--- src/rtl/misr_reg.sv ---
// Single-input MISR: Galois-style shift with POLY feedback, data bit folded into bit 0.
// Latency 1; load has priority over shift; no backpressure.
module misr_reg #(
   parameter int               SIG_W = 16,
   parameter logic [SIG_W-1:0] POLY  = '0
) (
   input  logic             clk,
   input  logic             rst,
   input  logic             load,
   input  logic [SIG_W-1:0] seed,
   input  logic             shift_en,
   input  logic             din,
   output logic [SIG_W-1:0] sig
);

   logic [SIG_W-1:0] sig_q;
   logic [SIG_W-1:0] sig_d;

   always_comb begin
      sig_d = sig_q;
      if (load) begin
         sig_d = seed;
      end else if (shift_en) begin
         sig_d = {sig_q[SIG_W-2:0], 1'b0}
               ^ (sig_q[SIG_W-1] ? POLY : '0)
               ^ {{(SIG_W-1){1'b0}}, din};
      end
   end

   always_ff @(posedge clk) begin
      if (rst) begin
         sig_q <= '0;
      end else begin
         sig_q <= sig_d;
      end
   end

   assign sig = sig_q;

endmodule

--- config.mk ---
export PLATFORM = asap7
export DESIGN_NAME = misr_reg
export DESIGN_NICKNAME = d
export VERILOG_FILES = /design/src/rtl/misr_reg.sv
export SDC_FILE = /design/constraint.sdc
export NUM_CORES = 1
export LEC_CHECK = 0
export ABC_AREA = 0
export BUFFER_PORTS_ARGS = -buffer_cell BUFx2_ASAP7_75t_R
export CORE_UTILIZATION = 50
export CORNER = BC
export DETAILED_ROUTE_END_ITERATION = 10
export GPL_ROUTABILITY_DRIVEN = 0
export GPL_TIMING_DRIVEN = 0
export PLACE_DENSITY_LB_ADDON = 0.3
export SYNTH_ARGS = -nofsm -noshare
export SYNTH_HDL_FRONTEND = slang
export SYNTH_SLANG_ARGS = --single-unit
--- constraint.sdc ---
# times in ps, capacitances in fF
create_clock -name clk -period 290 [get_ports clk]
set_input_delay 43.5 -clock clk [delete_from_list [all_inputs] [get_ports clk]]
set_output_delay 43.5 -clock clk [all_outputs]
set_load 2 [all_outputs]
* Yosys cells after proc, flatten, opt, wreduce, memory -nomap -nowiden
Cells that the tools add are included.
W data, S select, Z words.
** Storage, ports and cells
- Register bits :: 16
- Input bits :: 21
- Output and inout port bits :: 16
** Cells by class
- Muxes and demuxes :: 2
- Bitwise logic cells :: 1
- Reductions and logical operators :: 1
** Operators with widths (count)
- $mux W16 :: 2
- $xor A16 B1 Y16 :: 1
- $reduce_bool A2 Y1 :: 1

* Depth between registers and ports, before layout
- Depth after elaboration :: 3
- Depth in mapped cells :: 5

* Least setup slack after synthesis
OpenSTA, ideal clock, no wires.
- Path type :: input-to-reg
- Start :: input load
- End :: register sig_q[10], in the netlist sig[10]
- Setup time :: 15.0 ps
- Data arrival time :: 109.2 ps
- Data required time :: 275.0 ps
- Path slack :: 165.8 ps
- Stages :: 5
- Buffers on the path :: 2
- Cell sequence :: BUFx6f OR2x6 INVx6 BUFx12f AO21x2
** Between the ends
- Longest elaborated chain between the ends :: 1
- Elaborated cells on any way between the ends :: 2
** Ends and longest elaborated chain
- start, declared :: line 9 : input logic load,
- $mux W16 or $reduce_bool A2 Y1 (tied branches)
- end signal, assigned :: line 34 : sig_q <= sig_d;
- end, declared :: line 16 : logic [SIG_W-1:0] sig_q;
Several ways; a longest one is shown, not always the timed one.
A chain may end at the register's enable or synchronous reset.

* Final worst setup path
- Start :: register sig_q[1], in the netlist sig[1]
- End :: output sig[1]
** RTL lines
- end, declared :: line 13 : output logic [SIG_W-1:0] sig
No word-level cell between the ends.

==> parameters.txt <==
Parameter                              Value

Die
  Floorplan die height ... 6.99 um
  Site row count ... 18
  Initial cell density of the core ... 0.522
  Die outline area ... ~49 um^2
  Standard cell core area ... approximately 24 um^2
  Die width ... ~7 um
  Boundary Pins ... 37

Placement
  HPWL reported at the end of detailed placement ... roughly 190 um
  Number of I/O port buffers ... 35

Clock network
  Longest Clk Path Bufs ... 2
  Clock tree sinks ... 16
  Post_cts resized ... 0
  Root buffer cell ... BUFx2_ASAP7_75t_R
  Clock tree from TritonCTS ... built
  Htree depth ... 1
  Clock buffer count from CTS ... 3
  CTS clk-pin slew, worst paths ... 23 ps
  Setup fix buffers added after clock tree synthesis ... 0
  Hold-fix buffer count after cts ... 0
  Clock latency on the worst-skew pair ... about 32 ps

Flow run
  Count of max-cap constraint violations ... 0

Global route
  Global-route wire length before repair ... 413 um
  Gr usage total ... 0.0638
  Global route total overflow ... 0
  Via count of the first global-routing pass ... roughly 1.1k
  Pin count of the biggest net entering global routing ... 11

Timing
  Fin Setup TNS ... 0 ps
  Final-report setup violation count ... 0
  Max Transition Viols Final ... 0
  Min Clock Period, post-route ... 148 ps
  Clock skew after layout ... between 2 and 2.5 ps
  Max Freq ... 6780 MHz
  Normalized max-slew margin ... 0.914
  Unrepaired setup endpoints after global routing ... no
  Slew at the pin closest to its max-slew limit ... approximately 28 ps
  Portion of the clock cycle consumed by the worst path in the final layout ... 0.509
  Total count of hold-check failures in the final report ... 0

Route
  Drt first pass iters ... 2
  Avg Vias per Cell ... roughly 5.7
  Count of antenna-violating nets left after detailed routing ... 0
  Iteration-0 DRC count of the detailed router ... 22
  Vias post-DR ... a little over 1k
  Post-detailed-routing wire length ... 243 um
  Per-cell routed wire length ... 1.34 um
  DRC ... 0

Cells and area
  Fill cell total of the finished layout ... 160
  Post-route core utilization ... 0.687
  Most frequent cells in the layout ... BUFx2_ASAP7_75t_R, AO21x1_ASAP7_75t_R, INVx1_ASAP7_75t_R, NOR2x1_ASAP7_75t_R, DFFHQNx1_ASAP7_75t_R
  Fraction of final layout cells with drive strength greater than 1 ... 0.425
  Most common library cell in the layout ignoring fill and taps ... BUFx2_ASAP7_75t_R
  Ant diodes ... 0
  Number of flip-flops under the largest register name ... 16
  Area Overhead vs Synth ... 31.6%
  Count of nets after finishing ... ~170

Critical path
  Crit path required time ... 247 ps
  Worst setup SP type ... flip-flop
  CP Capture Type ... output pin
  Startpoint of the most critical register-to-register path ... sig[0]
  Destination of the worst register-to-register timing path ... sig[0]
  Setup slack on the worst flop-to-flop path ... ~190 ps
  Highest net fanout along the worst path ... 2
  Data arrival time of the worst path ... between 100 and 150 ps
  Kind of critical path ... reg -> out
  FF-to-FF path depth ... 3

Logic synthesis
  Ys Warns ... 1
  Top cell type by total area after synthesis ... DFFHQNx1_ASAP7_75t_R
  FF+latch count, synth ... 16
  Top cells by area, synth ... DFFHQNx1_ASAP7_75t_R, AO21x1_ASAP7_75t_R, NOR2x1_ASAP7_75t_R
  Nets in the synthesized netlist ... around 130
  Number of unique standard cell types used by synthesis ... 17
  Portion of synthesized cell area occupied by the leading cell type ... 0.374
  Sequential cell area fraction in the yosys report ... 0.374
  Syn_area_per_cell ... between 0.1 and 0.15 um^2
  Gate Count Post-Synth ... between 100 and 150
  Cell area after synthesis ... around 12 um^2

Hold path
  Min-Delay Path Depth ... 2
  Worst hold path class ... in -> reg
  Hold Crit Endpoint ... sig[0]
  HP Start ... seed[0]

Pwr
  Power per cell area ... ~12000 nW/um^2
  Max VDD drop ... slightly below 0.004 V
  Static leakage ... roughly 10 nW
  Post-layout power ... ~0.19 mW

Outcome
  Run status ... complete, no violations
power breakdown:
group	total [mW]	switching, mW	internal (mW)
logic	0.0479	0.0218	0.0261
registers	0.0924	0.00375	0.0886
clock network	0.0501	0.0277	0.0223
total	0.190	0.0533	0.137
logic make-up after synthesis:
logic type | share of synthesized area
flip-flops | 0.374
buffers and inverters | 0.147
AND/OR/NAND/NOR | 0.246
AO/OA/AOI/OAI | 0.233
critical path: stages (launching register included):
cell and delay [ps]:
DFFHQNx1_ASAP7_75t_R 43, INVx1_ASAP7_75t_R 12, BUFx2_ASAP7_75t_R 17
synth_stat cells:
| master | count |
|---|---|
| AO21x1_ASAP7_75t_R | 19 |
| INVx1_ASAP7_75t_R | 17 |
| DFFHQNx1_ASAP7_75t_R | 16 |
| NOR2x1_ASAP7_75t_R | 16 |
| AND3x1_ASAP7_75t_R | 15 |
| AO21x2_ASAP7_75t_R | 11 |
| BUFx2_ASAP7_75t_R | 2 |
| BUFx6f_ASAP7_75t_R | 2 |
| AND2x2_ASAP7_75t_R | 1 |
| BUFx12f_ASAP7_75t_R | 1 |
| BUFx3_ASAP7_75t_R | 1 |
| BUFx4f_ASAP7_75t_R | 1 |
| INVx3_ASAP7_75t_R | 1 |
| INVx6_ASAP7_75t_R | 1 |
| OA211x2_ASAP7_75t_R | 1 |
| OR2x6_ASAP7_75t_R | 1 |
| OR3x1_ASAP7_75t_R | 1 |
worst max path at each step:
stage | start | endpoint | slack [ps]
final | sig[1] | sig[1] | 142
after global routing | sig[1] | sig[1] | 138
after CTS | sig[1] | sig[1] | 142
after detailed placement | rst | sig[12] | 149
after global placement | rst | sig[12] | 150
after floorplan | load | sig[10] | 166
layer usage:
| layer | track usage | share of wire | wire (um) |
|---|---|---|---|
| M7 | 0 | 0 | 0 |
| M4 | 0.0329 | 0.091 | 22 |
| M5 | 0.0276 | 0.062 | 15 |
| M3 | 0.116 | 0.44 | 107 |
| M6 | 0 | 0 | 0 |
| M2 | 0.139 | 0.41 | 99 |
per-stage QoR:
stage / setup WS (ps) / instances / instance area, um^2 / hold WS [ps]
2_1_floorplan: 166 / 107 / 12.5 / 54.2
5_1_grt: 138 / 182 / 16.4 / 27.3
3_3_place_gp: 150 / 178 / 16.1 / 61.5
3_5_place_dp: 149 / 178 / 16.1 / 62.1
6_report: 142 / 182 / 16.4 / 28.6
4_1_cts: 142 / 182 / 16.4 / 28.6
layout make-up:
| cell class | instances | area [um^2] | share of cell area |
|---|---|---|---|
| Clock buffer | 4 | 0.335 | 0.0204 |
| Inverter | 19 | 0.933 | 0.0569 |
| Tap cell | 36 | 1.05 | 0.0640 |
| Buffer | 7 | 0.904 | 0.0551 |
| Sequential cell | 16 | 4.67 | 0.284 |
| Timing Repair Buffer | 35 | 2.55 | 0.156 |
| Multi-Input combinational cell | 65 | 5.96 | 0.364 |
Note: power is estimated with default switching activity, not from simulation.
